===== src/rtl/parking_gate_arbiter.sv =====
// Ramp barrier arbiter: serves entry/exit queues one at a time, sequencing open -> wait for car -> close.
// Optional build macro ARB_EXIT_PRIORITY_EN: exit wins simultaneous requests instead of round-robin.
module parking_gate_arbiter #(
  parameter int CW       = 3,
  parameter int CAPACITY = 7,
  parameter int MOVE_CYC = 4,
  parameter int TIMEOUT  = 32
) (
  input  logic          clk,
  input  logic          reset,
  input  logic          req_in,
  input  logic          req_out,
  input  logic          car_in,
  input  logic          car_out,
  input  logic [CW-1:0] count,
  output logic          gate_open,
  output logic          grant_in,
  output logic          grant_out,
  output logic          full,
  output logic          timeout_err
);

  localparam int TMAX = (MOVE_CYC > TIMEOUT) ? MOVE_CYC : TIMEOUT;
  localparam int TW   = $clog2(TMAX + 1);
  localparam logic [TW-1:0] MOVE_LAST = TW'(MOVE_CYC - 1);
  localparam logic [TW-1:0] WAIT_LAST = TW'(TIMEOUT - 1);
  localparam logic [31:0]   CAP32     = 32'(CAPACITY);

  typedef enum logic [1:0] {
    IDLE      = 2'd0,
    OPENING   = 2'd1,
    WAIT_PASS = 2'd2,
    CLOSING   = 2'd3
  } state_t;

  typedef enum logic {
    DIR_IN  = 1'b0,
    DIR_OUT = 1'b1
  } dir_t;

  state_t        state, state_nxt;
  dir_t          last_served, last_nxt;
  logic [TW-1:0] timer, timer_nxt;
  logic          pass_seen, pass_seen_nxt;
  logic          gate_nxt, gin_nxt, gout_nxt, terr_nxt, full_nxt;

  logic [31:0]   count_ext;
  logic          elig_in, elig_out, pick_out, match;

  // Widen count so a CAPACITY beyond the count range simply never reads as full.
  assign count_ext = 32'(count);
  assign elig_in   = req_in & (count_ext < CAP32);
  assign elig_out  = req_out;
  assign full_nxt  = (count_ext >= CAP32);
  assign match     = grant_in ? car_in : car_out;

`ifdef ARB_EXIT_PRIORITY_EN
  assign pick_out = elig_out;
`else
  assign pick_out = elig_out & (~elig_in | (last_served == DIR_IN));
`endif

  always_ff @(posedge clk or negedge reset) begin
    if (!reset) begin
      state       <= IDLE;
      last_served <= DIR_OUT;
      timer       <= '0;
      pass_seen   <= 1'b0;
      gate_open   <= 1'b0;
      grant_in    <= 1'b0;
      grant_out   <= 1'b0;
      full        <= 1'b0;
      timeout_err <= 1'b0;
    end else begin
      state       <= state_nxt;
      last_served <= last_nxt;
      timer       <= timer_nxt;
      pass_seen   <= pass_seen_nxt;
      gate_open   <= gate_nxt;
      grant_in    <= gin_nxt;
      grant_out   <= gout_nxt;
      full        <= full_nxt;
      timeout_err <= terr_nxt;
    end
  end

  always_comb begin
    state_nxt     = state;
    last_nxt      = last_served;
    timer_nxt     = timer;
    pass_seen_nxt = pass_seen;
    gate_nxt      = gate_open;
    gin_nxt       = grant_in;
    gout_nxt      = grant_out;
    terr_nxt      = 1'b0;

    case (state)
      IDLE: begin
        if (elig_in | elig_out) begin
          state_nxt     = OPENING;
          timer_nxt     = '0;
          pass_seen_nxt = 1'b0;
          gate_nxt      = 1'b1;
          gin_nxt       = ~pick_out;
          gout_nxt      = pick_out;
          last_nxt      = pick_out ? DIR_OUT : DIR_IN;
        end
      end

      // A car that slips through while the arm is still rising is remembered here.
      OPENING: begin
        if (match) pass_seen_nxt = 1'b1;
        if (timer == MOVE_LAST) begin
          state_nxt = WAIT_PASS;
          timer_nxt = '0;
        end else begin
          timer_nxt = timer + TW'(1);
        end
      end

      WAIT_PASS: begin
        if (match | pass_seen) begin
          state_nxt     = CLOSING;
          timer_nxt     = '0;
          gate_nxt      = 1'b0;
          pass_seen_nxt = 1'b0;
        end else if (timer == WAIT_LAST) begin
          state_nxt = CLOSING;
          timer_nxt = '0;
          gate_nxt  = 1'b0;
          terr_nxt  = 1'b1;
        end else begin
          timer_nxt = timer + TW'(1);
        end
      end

      CLOSING: begin
        if (timer == MOVE_LAST) begin
          state_nxt = IDLE;
          timer_nxt = '0;
          gin_nxt   = 1'b0;
          gout_nxt  = 1'b0;
        end else begin
          timer_nxt = timer + TW'(1);
        end
      end

      default: begin
        state_nxt = IDLE;
        gate_nxt  = 1'b0;
        gin_nxt   = 1'b0;
        gout_nxt  = 1'b0;
      end
    endcase
  end

endmodule


===== config.mk =====
export PLATFORM = ihp-sg13g2
export DESIGN_NAME = parking_gate_arbiter
export DESIGN_NICKNAME = d
export VERILOG_FILES = /design/src/rtl/parking_gate_arbiter.sv
export SDC_FILE = /design/constraint.sdc
export NUM_CORES = 1
export LEC_CHECK = 0
export ABC_AREA = 1
export BUFFER_PORTS_ARGS = -buffer_cell sg13g2_buf_2
export CELL_PAD_IN_SITES_DETAIL_PLACEMENT = 1
export CELL_PAD_IN_SITES_GLOBAL_PLACEMENT = 1
export CORE_AREA = 25 25 88 91
export DETAILED_ROUTE_END_ITERATION = 10
export DIE_AREA = 0 0 113 116
export GPL_TIMING_DRIVEN = 1
export PLACE_DENSITY = 0.74
export SLEW_MARGIN = 20
export SYNTH_ARGS = -nofsm -noshare
export SYNTH_HDL_FRONTEND = slang
export SYNTH_SLANG_ARGS = --single-unit

===== constraint.sdc =====
create_clock -name clk -period 0.8 [get_ports clk]
set_clock_uncertainty 0.05 [all_clocks]
set_input_delay 0.04 -clock clk [delete_from_list [all_inputs] [get_ports clk]]
set_output_delay 0.04 -clock clk [all_outputs]
set_load 0.02 [all_outputs]

# --- After elaboration in Yosys (flattened, before gate mapping) ---
# Cells that the tools add are included.
totals:
  reg_bits: 15
  input_bits: 9
op_classes:
  addsub: 1
  n_reduce_logical: 10
  order_cmp: 2
  mux: 29
  n_eq_ne: 11
  bitwise: 8
ops:
  columns: ["operator", "count"]
  rows:
  - ["$mux W6", 4]
  - ["$pmux W6 S3", 1]
  - ["$mux W1", 14]
  - ["$mux W2", 5]
  - ["$ne A2 B2 Y1 const B", 5]
  - ["$pmux W2 S4", 1]
  - ["$reduce_and A4 Y1", 2]
  - ["$add A6 B1 Y6 const B", 1]
  - ["$eq A6 B2 Y1 const B", 1]
  - ["$eq A6 B5 Y1 const B", 1]
  - ["$pmux W1 S2", 3]
  - ["$reduce_and A3 Y1", 2]
  - ["$eq A2 B2 Y1 const B", 2]
  - ["$reduce_bool A2 Y1", 2]
  - ["$ge A3 B3 Y1 const B", 1]
  - ["$lt A3 B3 Y1 const B", 1]
  - ["$ne A3 B3 Y1 const B", 1]
  - ["$not A1 Y1", 3]
  - ["$or A1 B1 Y1", 3]
  - ["$pmux W1 S3", 1]
  - ["$reduce_bool A3 Y1", 1]
  - ["$and A1 B1 Y1", 2]
  - ["$eq A2 B1 Y1 const B", 1]
  - ["$logic_not A2 Y1", 1]
  - ["2 further kinds", 2]

# --- Longest topological paths before layout ---
# Gate-level depths: netlist (run 1).
depth:
  ltp_word: 8
  ltp_mapped: 8

# --- Worst setup path before layout (run 1) ---
# No wires, ideal clock.
synth_path:
  path_type: "flip-flop to flip-flop"
  start: "register grant_in"
  end: "register pass_seen"
  path_slack_ps: -91
  synth_period_minus_slack_ps: 891
  arrival_ps: 723
  setup_ps: 119
  path_buffers: 0
  path_stages_with_launch: 9
  cell_sequence: "dfrbpq_1 inv_1 nor2_1 o21ai_1 nand2_1 nand2_1 nand2_1 nand2_1 nand2_1"
synth_via:
  elab_chain_len: 4
  elab_cells_between_ends: 5
synth_rtl:
  columns: ["element", "line", "text"]
  rows:
  - ["start, declared", "17", "output logic grant_in,"]
  - ["start signal, assigned", "80", "grant_in <= gin_nxt;"]
  - ["$mux W1 (*)", "55", "assign match = grant_in ? car_in : car_out;"]
  - ["$or A1 B1 Y1", "122", "if (match | pass_seen) begin"]
  - ["$ne A2 B2 Y1 (no source line)", null, null]
  - ["$reduce_and A4 Y1 (no source line) (*)", null, null]
  - ["end signal, assigned", "78", "pass_seen <= pass_seen_nxt;"]
  - ["end, declared", "44", "logic pass_seen, pass_seen_nxt;"]
# Every way passes the cells marked *; elsewhere a longest branch is shown, timed or not.
# A chain may end at the register's enable or synchronous reset.

# --- Worst setup path in the final report (run 1) ---
layout_path:
  start: "register grant_in"
  end: "register timer[1]"
layout_via:
  elab_chain_len: 4
layout_rtl:
  columns: ["element", "line", "text"]
  rows:
  - ["$mux W1", "55", null]
  - ["$or A1 B1 Y1", "122", null]
  - ["$mux W6", "122", null]
  - ["$pmux W6 S3", "97", "case (state)"]
  - ["end signal, assigned", "77", "timer <= timer_nxt;"]
  - ["end, declared", "43", "logic [TW-1:0] timer, timer_nxt;"]
# No other way between the ends.

==> results of run 1 <==
-- metal layers --
metal	wire length, µm	part of all wire [%]
Metal5	0	0
Metal4	40	1.2
Metal3	1290	40
Metal2	1900	59
-- path summary, 6_finish.rpt --
check                                from   endpoint  cells after the start  slack (ns)
worst max-delay path             grant_in   timer[1]                      7       -0.13
min in group asynchronous           reset   grant_in                      1        0.05
max in group asynchronous           reset   timer[1]                      2        0.47
worst min-delay path             count[0]       full                      4        0.02
worst min register to register  gate_open  gate_open                      2        0.25
worst max register to register   grant_in   timer[1]                      7       -0.13
-- cell usage in the layout (no fill, tap or decap), types with 3 or more instances in the layout --
| cell type | synthesis | layout |
|---|---|---|
| sg13g2_buf_4 | 1 | 3 |
| sg13g2_nand2_2 | 2 | 8 |
| sg13g2_inv_1 | 12 | 8 |
| sg13g2_nor2_1 | 15 | 8 |
| sg13g2_buf_2 | 0 | 21 |
| sg13g2_inv_2 | 1 | 5 |
| sg13g2_dfrbpq_2 | 0 | 7 |
| sg13g2_nand2b_1 | 4 | 3 |
| sg13g2_nand3_1 | 7 | 7 |
| sg13g2_nor2_2 | 1 | 8 |
| sg13g2_a21oi_2 | 0 | 6 |
| sg13g2_buf_1 | 0 | 35 |
| sg13g2_dfrbpq_1 | 15 | 8 |
| sg13g2_nand2_1 | 23 | 17 |
| sg13g2_o21ai_1 | 6 | 6 |
-- synth_stat cells --
| library cell | count |
|---|---|
| sg13g2_inv_1 | 12 |
| sg13g2_dfrbpq_1 | 15 |
| sg13g2_a21oi_1 | 8 |
| sg13g2_nand2_1 | 23 |
| sg13g2_nand2b_1 | 4 |
| sg13g2_nand3_1 | 7 |
| sg13g2_nand2_2 | 2 |
| sg13g2_o21ai_1 | 6 |
| sg13g2_buf_4 | 1 |
| sg13g2_inv_2 | 1 |
| sg13g2_nor3_1 | 2 |
| sg13g2_nor2_1 | 15 |
| sg13g2_nor2_2 | 1 |
-- power breakdown --
part | internal, mW | total, mW | switching, mW
Clock | 0.155 | 0.345 | 0.190
Sequential | 1.38 | 1.49 | 0.105
Combinational | 0.509 | 1.12 | 0.606
Total | 2.05 | 2.95 | 0.901
-- state kept, by name (all words and copies together) (netlist names) --
register	cells
last_served	1
timeout_err	1
grant_out	1
state	2
grant_in	1
pass_seen	1
full	1
timer	6
gate_open	1
-- worst max-delay path, cell delays in order, from the launching register on --
cell             delay, ns
sg13g2_dfrbpq_2       0.20
sg13g2_inv_2          0.04
sg13g2_nor2_2         0.04
sg13g2_o21ai_1        0.15
sg13g2_nand2_2        0.12
sg13g2_buf_4          0.11
sg13g2_a21oi_2        0.06
sg13g2_nor2_1         0.04
-- what timing repair did --
item,4_1_cts,5_1_grt
setup endpoints to repair,14,14
setup buffers,7,6
resized for setup,19,12
pin swaps,5,5
hold endpoints to repair,0,0
-- final cells by class --
cell class | count | area (µm²)
flip-flops and latches | 15 | 748
fillers | 302 | 2030
inverters | 13 | 85.3
clock inverters | 1 | 5.44
clock buffers | 7 | 59.9
multi-input cells | 68 | 653
repair buffers | 52 | 428
-- logic make-up (layout without fill, tap and decap cells) --
group	Yosys count	after routing	synth area share, %
simple gates	54	54	31.0
compound gates	14	14	9.23
buf+inv	14	73	6.33
flops	15	15	53.4
==> results.txt, run 1 <==
The core region area is 4010 µm². The number of ports placed on the die boundary came out at 14. The maximum achievable frequency came out at 1.08 GHz. In the global route stage, Metal4 resource usage came out at 0%. After clock tree synthesis, the clock-pin slew on the worst setup and hold paths is 0.06 ns.

The count of final max-slew check failures came to 0. By area the synthesized netlist is led by sg13g2_dfrbpq_1, sg13g2_nand2_1, sg13g2_nor2_1, sg13g2_a21oi_1, sg13g2_inv_1. The core occupancy in the finished layout is 49.4%.

The final-layout worst hold slack is 0.0156 ns. The floorplan has 17 rows. The horizontal die dimension came out at 113 µm. The die height is about 120 µm. The violation count after the first detailed-route iteration is 59. The nature of the critical path startpoint is a flip-flop. The initial antenna violation count was 0. Relative to the synthesized area, the layout overhead comes to 43.9%. Once placement finished, the instance area stood at 1700 µm².

Setup slack on the critical path of the routed design comes to -0.127 ns. After the last flow step, the layout net total stands at between 150 and 200. The clock tree from TritonCTS is done. The worst slack after detailed placement is -0.126 ns. Global routing used around 3.6% of the available tracks. The count of cells in the finished layout, fillers not included, comes to between 150 and 200. For the worst-skew pair, the clock arrives at the later sink with an insertion delay of 0.19 ns. Setup repair after global routing could not meet its margin everywhere. The power density over cell area is 1490 nW/µm². The die footprint came out at about 13000 µm². The number of max-fanout violations in the final report came to 0. The count of unresolved DRC violations after routing came out at 0. The static leakage came out at about 120 nW. Headroom to the max-slew limit came out at 93.1%.

For the pin with the worst max-slew slack, the measured transition is ~0.17 ns. The maximum number of pins on one net before global-route repair came out at 9. The detailed-route wire length per cell is 20.7 µm.

Cells with a size suffix above 1 make up 39.7% of the layout. The maximum fanout along the worst path came out at 4. In this run the tool buffered the top-level ports with 13 buffer cells.

Routability-driven placement finished with a final weighted congestion of approximately 0.48. The sequential area share after synthesis is between 50% and 60%. The global routing stage identified its most utilized layer as Metal2.

The total placed cells including tap cells came out at between 100 and 150. The class of the most critical hold timing path is in2reg. The number of global-route vias before repair came out at 850.

The post-synthesis cell count is between 90 and 100. The antenna diode count came out at 0. The total vias in the final route is approximately 760.

The clock tree buffer depth is 2. The fraction of Metal2 tracks used by global routing came out at under 10%. In this run the clock root is driven by a sg13g2_buf_2. The cell area that synthesis handed to floorplanning was between 1000 and 1500 µm².

The starting density of the core is 34.3%. Of all cell types, the one taking the most synthesized area is sg13g2_dfrbpq_1. The H-tree level count is 2.

The net count after synthesis came out at 106. The sum of negative setup slack came out at -0.971 ns. The finished cells cover 1980 µm².

After detailed routing, the number of vias per cell comes to between 4 and 5. The count of cell types in the netlist came out at 13. The detailed placer's ending HPWL came out at approximately 2400 µm. The ratio of final minimum period to clock period is 116%. The worst setup path is of the reg2reg kind.

In this run, synthesis produced a sequential element count of 15. The Metal3 track utilization from global routing came out at 5.49%. The worst voltage drop across the vdd grid came out at 14.8 mV. The total global routing overflow is 0. The wire length of the first global-routing pass is 5120 µm. The count of yosys warnings during synthesis is 1. The number of iterations in the first detailed-routing pass came out at 4. The final setup violation count came out at 12. The synthesized area per cell came out at between 10 and 15 µm².

The final reports fail on negative setup slack. Data on the critical path arrives at its endpoint at 0.96 ns. The sum of internal, switching and leakage power is slightly below 3 mW. The clock drives 15 sinks.

The routed design could run at a clock period as short as 0.927 ns. The tool flagged a number of max-cap violations equal to 0. The share of the synthesized area in the top cell type is a little over half. The data required time of the critical path is 0.83 ns. The total CTS buffers came out at 5.

The tap cell count is 0. The capturing element type of the critical path is a flip-flop. The number of hold violations in the final report is 0. The count of nets left with antenna violations after detail routing came out at 0. The flow ran to the end, but the final reports show violations. The number of buffers inserted by hold repair at cts came out at 0. After detailed routing, the total wire length is 3220 µm.
Note: power is estimated with default switching activity, not from simulation.
==> run 2, diff against run 1 <==
--- a/config.mk
+++ b/config.mk
@@ -5,7 +5,7 @@
 export SDC_FILE = /design/constraint.sdc
 export NUM_CORES = 1
 export LEC_CHECK = 0
-export ABC_AREA = 1
+export ABC_AREA = 0
 export BUFFER_PORTS_ARGS = -buffer_cell sg13g2_buf_2
 export CELL_PAD_IN_SITES_DETAIL_PLACEMENT = 1
 export CELL_PAD_IN_SITES_GLOBAL_PLACEMENT = 1
==> constraint.sdc (replaced) <==
create_clock -name clk -period 0.8 [get_ports clk]
set_clock_uncertainty 0.05 [all_clocks]
set_input_delay 0.04 -clock clk [delete_from_list [all_inputs] [get_ports clk]]
set_output_delay 0.04 -clock clk [all_outputs]
set_load 0.01 [all_outputs]
==> run 2 against run 1 <==
  * The flow still finishes with violations (negative setup slack)
  * Register-to-register slack worse by 0.05 ns
  * Cell area increased by 4.5%
  * Die area stayed put
  * Combinational power grew 15%
==> results.txt, run 2 <==
Walking the worst path, the cells encountered are or3_1, a21oi_2, buf_8, buf_1, a22oi_1, nand2_1. The count of standard-cell rows came to 17 (unchanged). For this run, the leading register cell type out of synthesis is sg13g2_dfrbpq_1. The wire length of the first global-routing pass came to 5680 µm (+11%).

Among all cell types in the netlist, the one instantiated most often is sg13g2_dfrbpq_1. The initial antenna violation count is 0 (unchanged). The synthesized flop and latch total came out at 15 (unchanged).

The die height came to 116 µm (unchanged). The count of max-cap constraint violations was 0 (unchanged). After synthesis, the cell types taking the most area are sg13g2_dfrbpq_1, sg13g2_a21oi_1, sg13g2_o21ai_1, sg13g2_a221oi_1, sg13g2_nand2b_1. Among all stages on the critical path, the largest delay is contributed by sg13g2_dfrbpq_2.

The net count after synthesis came to 95 (-10%). The synthesized area per cell was 16.6 µm² (+17%). The worst setup margin is -0.173 ns (-0.0461 ns).

The tightest min-delay check is of the in2async type. The routed length on Metal4 came out at 45 µm (+13%). The capturing element type of the critical path is a flip-flop. The sum of Metal3 wire segment lengths after detailed routing came to 1440 µm (+12%).

The final setup violation count came to 13 (+1). The number of ports placed on the die boundary was 14 (unchanged). The total global routing overflow is 0 (unchanged).

The count of nets left with antenna violations after detail routing is 0 (unchanged). The worst voltage drop across the vdd grid came out at 12.8 mV (-14%). The count of unresolved DRC violations after routing is 0 (unchanged). The clock tree buffer depth came to 2 (unchanged). The sequential area share after synthesis is 51.6% (-1.8 points). The number of max-fanout violations in the final report came out at 0 (unchanged). The routed via count divided by cell count is 5.63 (+15%).

The core region area is 4010 µm² (unchanged). The detailed placer's ending HPWL was 2760 µm (+13%). The minimum period implied by the final worst setup slack is 0.973 ns (+0.0461 ns).

The number of clock sinks came out at 15 (unchanged). The maximum fanout along the worst path came to 4 (unchanged). The die footprint came to 13100 µm² (unchanged).

The final wirelength is 3690 µm (+15%). The total CTS buffers is 5 (unchanged). The horizontal die dimension is 113 µm (unchanged). The count of cell types in the netlist is 24 (+11).

The flow ran to the end, but the final reports show violations. In the final layout, the registers with the most flip-flops are timer x6, state x2. The core occupancy in the finished layout was 51.6% (+2.2 points).

The total vias in the final route was 850 (+12%). The latest clock arrival within the worst-skew pair is 0.19 ns (about the same). The post-synthesis cell count is 86 (-11%). Setup repair after global routing could not meet its margin everywhere.

The count of port buffers added during placement came to 13 (unchanged). The detailed-route wire length per cell came out at 24.5 µm (+18%). The starting density of the core came out at 35.5% (+1.2 points). The clock root buffer master is sg13g2_buf_2. The number of buffers inserted by hold repair at cts came out at 0 (unchanged). The maximum achievable frequency came out at 1.03 GHz (-4.7%). The count of yosys warnings during synthesis is 1 (unchanged). The sum of internal, switching and leakage power came to 3.17 mW (+7.6%). The number of iterations in the first detailed-routing pass is 4 (unchanged).

The commonest cells after synthesis are sg13g2_dfrbpq_1, sg13g2_a21oi_1, sg13g2_o21ai_1. The antenna diode count was 0 (unchanged). The share of the synthesized area in the top cell type came out at 51.6% (-1.8 points). timer holds more flip-flops than any other register. The power density over cell area is 1530 nW/µm² (+3.0%).

The data required time of the critical path is 0.83 ns (about the same). The count of nets after finishing came out at 159 (-3.0%). The slew at the pin with the worst max-slew slack came out at 0.181 ns (+0.00919 ns). The H-tree level count came out at 2 (unchanged). Leaving out fill and tap cells, the most frequent cell in the layout is sg13g2_buf_1. The number of hold violations in the final report was 0 (unchanged).

The total routing resource utilization after global routing came out at 4.07% (+0.42 points). The static leakage came out at 116 nW (-2.9%). The tap cell count is 0 (unchanged).

The maximum number of pins on one net before global-route repair came out at 8 (-1). The delay of the slowest cell on the worst path is 0.21 ns (about the same). The fraction of final layout cells sized beyond drive strength 1 is 33.1% (-6.6 points). The wire length the detailed router placed on Metal2 is 2200 µm (+16%).

TritonCTS built the clock tree. The violation count after the first detailed-route iteration came to 64 (+8.5%). In the layout the commonest cells are sg13g2_buf_1, sg13g2_buf_2, sg13g2_o21ai_1, sg13g2_dfrbpq_2. The area of the mapped netlist came out at 1420 µm² (+3.6%). The clock edge transition at the registers on the reported setup and hold paths was 0.05 ns (about the same). The checks that failed: negative setup slack. STA classifies the critical path startpoint as a flip-flop. The flip-flop count of the largest register after layout is 6 (unchanged). The synthesized design spends more area on one cell type than any other, namely sg13g2_dfrbpq_1.

The ratio of final minimum period to clock period came out at 122% (+5.8 points). The final weighted congestion in routability-driven placement came out at 0.497 (+3.7%). From synthesis to final layout, the design area changed by 45.2%.

The number of global-route vias before repair is 884 (+4.0%). The count of final max-slew check failures came to 0 (unchanged). The setup path with the least slack is of type reg2reg. The data arrival time of the critical path is 1.00 ns (+0.04 ns). The headroom to the max-slew limit came to 92.8% (-0.37 points).
-- run 2: cell count changes after synthesis, sizes merged, moves of 3 or more --
cell	before	now
inv	13	7
a221oi	0	4
nor2	16	5
nand3	7	4
a21o	0	3
nand2	25	5
-- run 2: repair_timing --
action	in CTS	in global routing
gates cloned	0	0
pin swaps	7	15
setup buffers	6	6
endpoints found under the setup margin	13	15
gates resized for setup	10	11
-- run 2: stage by stage --
step	instances	instance area (µm²)	setup TNS, ns	hold WS [ns]	setup slack (ns)
floorplan	86	1460	-0.730	0.0870	-0.140
global placement	135	1840	-1.00	0.220	-0.123
detailed placement	135	1840	-1.37	0.221	-0.166
CTS	148	1980	-1.19	0.0194	-0.141
global route	151	2070	-2.33	0.00308	-0.225
finish	151	2070	-1.52	0.0248	-0.173
-- run 2: cell families after synthesis --
logic type	synth area share, %
and+or+nand+nor	21.7
buffers and inverters	4.33
xor gates and xnor gates	1.02
AOI/OAI and AO/OA	20.1
DFF	51.6
muxes	1.27
-- run 2: where the power goes --
| part | total, mW | switching (mW) | internal (mW) |
|---|---|---|---|
| clock network | 0.342 | 0.187 | 0.155 |
| logic | 1.29 | 0.624 | 0.667 |
| registers | 1.54 | 0.119 | 1.42 |
| total | 3.17 | 0.930 | 2.24 |
-- run 2: area by class of cell --
class / instances / area (µm²)
Fill cell: 288 / 1940
Sequential cell: 15 / 749
Multi-Input combinational cell: 63 / 695
Timing Repair Buffer: 58 / 519
Clock buffer: 7 / 59.9
Inverter: 7 / 39.9
Clock inverter: 1 / 5.44
-- run 2: worst paths after layout --
check	from	end	slack, ns	cells after the start
hold / removal	reset	timer[4]	0.02	1
setup reg to reg	state[1]	timer[4]	-0.17	6
max in group asynchronous	reset	timeout_err	0.45	2
setup / recovery	state[1]	timer[4]	-0.17	6
min in group clk	req_in	last_served	0.04	3
hold reg to reg	last_served	last_served	0.26	1
-- run 2: layer usage --
layer	vias up	track usage (%)	part of all wire, %
Metal1	450	-	-
Metal2	390	11.1	60
Metal3	10	5.68	39
Metal4	0	0	1.2
Metal5	-	0	0
-- run 2: critical path: cells and delay by family, from the launching register on --
family	cells	cell delay [ns]
and+or+nand+nor	2	0.21
DFF	1	0.21
AOI/OAI and AO/OA	2	0.20
buffers and inverters	2	0.18
==> run 3, diff against run 2 <==
--- a/config.mk
+++ b/config.mk
@@ -10,6 +10,7 @@
 export CELL_PAD_IN_SITES_DETAIL_PLACEMENT = 1
 export CELL_PAD_IN_SITES_GLOBAL_PLACEMENT = 1
 export CORE_AREA = 25 25 88 91
+export CTS_BUF_LIST = sg13g2_buf_8
 export DETAILED_ROUTE_END_ITERATION = 10
 export DIE_AREA = 0 0 113 116
 export GPL_TIMING_DRIVEN = 1
==> run 3 against run 2 <==
  * The run still ends with negative setup slack unresolved
  * Flip-flop and latch count is the same
  * Hold slack gained 0.059 ns
  * Clock power grew 110%
  * Maximum frequency grew 2.8%
  * Critical path type unchanged
  * Critical endpoint unchanged
  * Highest routed layer unchanged
==> results.txt, run 3 (synthesized netlist as in run 2, its figures left out) <==
The routed via count divided by cell count came out at 5.70 (+1.2%). The die height is 116 µm (unchanged). The latest clock arrival within the worst-skew pair was 0.14 ns (-0.05 ns). The horizontal die dimension is 113 µm (unchanged).

The sum of internal, switching and leakage power is 3.44 mW (+8.4%). The routed length on Metal4 is 42 µm (-6.7%). The power density over cell area came to 1640 nW/µm² (+6.8%).

The data arrival time of the critical path came out at 0.92 ns (-0.08 ns). The core occupancy in the finished layout came out at 52.4% (+0.77 points). The number of global-route vias before repair is 887 (+0.34%).

The worst setup path is captured at a flip-flop. The total routing resource utilization after global routing is 4.05% (-0.016 points). The violation count after the first detailed-route iteration came to 40 (-38%). In this run the critical register-to-register path is captured at timer[4].

The clock edge transition at the registers on the reported setup and hold paths was 0.03 ns (-0.02 ns). The total vias in the final route came out at 860 (+1.2%). The number of non-filler instances in the completed layout is 151 (unchanged).

The count of nets after finishing was 159 (unchanged). The class of the most critical hold timing path is in2async. Ranked by flip-flop count, first place goes to timer. The fraction of final layout cells sized beyond drive strength 1 was 31.8% (-1.3 points). The tap cell count came out at 0 (unchanged). The clock tree from TritonCTS is done.

The minimum period implied by the final worst setup slack came to 0.947 ns (-0.0262 ns). The ratio of final minimum period to clock period came out at 118% (-3.3 points). The sum of Metal3 wire segment lengths after detailed routing is 1340 µm (-7.1%). The number of ports placed on the die boundary is 14 (unchanged). The wire length of the first global-routing pass is 5650 µm (-0.49%). The number of max-fanout violations in the final report came out at 0 (unchanged).

The maximum achievable frequency is 1.06 GHz (+2.8%). The worst slack after detailed placement is -0.166 ns (unchanged). The worst reg-to-reg path cell count was 5 (-1). The headroom to the max-slew limit is 93.3% (+0.50 points). The number of hold violations in the final report came out at 0 (unchanged). The worst voltage drop across the vdd grid came out at 8.53 mV (-34%).

The total CTS buffers came to 5 (unchanged). The core region area is 4010 µm² (unchanged). The maximum number of pins on one net before global-route repair came out at 8 (unchanged). The flip-flop count of the largest register after layout is 6 (unchanged). The startpoint identified for the worst register-to-register timing path is grant_in. The worst setup margin is -0.147 ns (+0.0262 ns). The H-tree level count is 2 (unchanged).

The delay of the slowest cell on the worst path is 0.20 ns (about the same). The detailed placer's ending HPWL came out at 2760 µm (unchanged). Setup repair after global routing could not meet its margin everywhere.

The static leakage came out at 115 nW (-0.99%). The final weighted congestion in routability-driven placement is 0.497 (unchanged). The count of nets left with antenna violations after detail routing came out at 0 (unchanged). The flow ran to the end, but the final reports show violations. The total global routing overflow is 0 (unchanged). The count of standard-cell rows is 17 (unchanged). The number of clock sinks is 15 (unchanged). The nature of the critical path startpoint is a flip-flop. The total placed cells including tap cells is 135 (unchanged). The count of max-cap constraint violations came out at 0 (unchanged).

The reg2reg setup slack is -0.15 ns (+0.03 ns). The data required time of the critical path came to 0.77 ns (-0.06 ns). The cell sitting at the root of the clock tree is a sg13g2_buf_8. The count of unresolved DRC violations after routing is 0 (unchanged). The slew at the pin with the worst max-slew slack came to 0.169 ns (-0.0125 ns).

The starting density of the core was 35.5% (unchanged). The largest registers in the layout are timer x6, state x2. The checks that failed: negative setup slack. The number of iterations in the first detailed-routing pass is 4 (unchanged). By startpoint and endpoint, the worst setup path is classified as reg2reg. The count of final max-slew check failures came out at 0 (unchanged). The detailed-route wire length per cell came out at 23.6 µm (-3.7%). The die footprint came out at 13100 µm² (unchanged). The critical path goes through mux2_2, o21ai_1, buf_2, nand4_1, nand2_1.

The final-layout worst hold slack came out at 0.0834 ns (+0.0586 ns). The initial antenna violation count came out at 0 (unchanged). The most common cell after layout, fill and taps aside is sg13g2_buf_1. The maximum fanout along the worst path came out at 5 (+1). The final wirelength came out at 3560 µm (-3.7%). The count of port buffers added during placement came to 13 (unchanged).

In the layout the commonest cells are sg13g2_buf_1, sg13g2_buf_2, sg13g2_inv_1. The final setup violation count is 12 (-1). The slowest stage of the critical path is the sg13g2_mux2_2 cell. The clock tree buffer depth came out at 2 (unchanged). The area growth from synthesis to layout is 47.4%. The antenna diode count came out at 0 (unchanged). The wire length the detailed router placed on Metal2 was 2170 µm (-1.4%).
==> run 3: what timing repair did <==
action                                  CTS  global route
endpoints found under the hold margin     0             0
hold buffers                              0             0
setup buffers                             6             3
gates resized for setup                  10             7
endpoints found under the setup margin   13            14
pin swaps                                12            10
==> run 3: worst max path at each step <==
stage                         from       end  slack, ns  cells after the start
after floorplan           timer[0]  state[0]      -0.14                      5
after global placement    grant_in  timer[4]      -0.12                      5
after detailed placement  state[1]  timer[5]      -0.17                      5
after CTS                 state[1]  timer[5]      -0.13                      5
after global routing      state[1]  timer[5]      -0.20                      5
final                     grant_in  timer[4]      -0.15                      5
==> run 3: final cells by class <==
| type | instances | area [µm²] |
|---|---|---|
| clock inverters | 3 | 16.3 |
| inverters | 7 | 39.9 |
| multi-input cells | 63 | 686 |
| repair buffers | 58 | 490 |
| clock buffers | 5 | 118 |
| flip-flops and latches | 15 | 749 |
| fillers | 286 | 1910 |
==> run 3: layer usage <==
layer	share of wire (%)	track usage, %
Metal3	38	5.35
Metal5	0	0
Metal2	61	11.5
Metal4	1.2	0
==> run 3: where the power goes <==
group,internal (mW),switching [mW]
combinational,0.604,0.586
sequential,1.43,0.116
clock,0.470,0.235
total,2.50,0.936
==> run 3: critical path: cells and delay by family (launching register included) <==
kind,cells,cell delay (ns)
muxes,1,0.20
DFF,1,0.18
and+or+nand+nor,2,0.17
buffers and inverters,1,0.13
AOI/OAI and AO/OA,1,0.11
==> run 3: metrics by stage <==
stage	instance area [µm²]	TNS, ns
global route	2100	-1.94
detailed placement	1840	-1.37
global placement	1840	-1.00
finish	2100	-1.21
CTS	2060	-1.19
floorplan	1460	-0.730
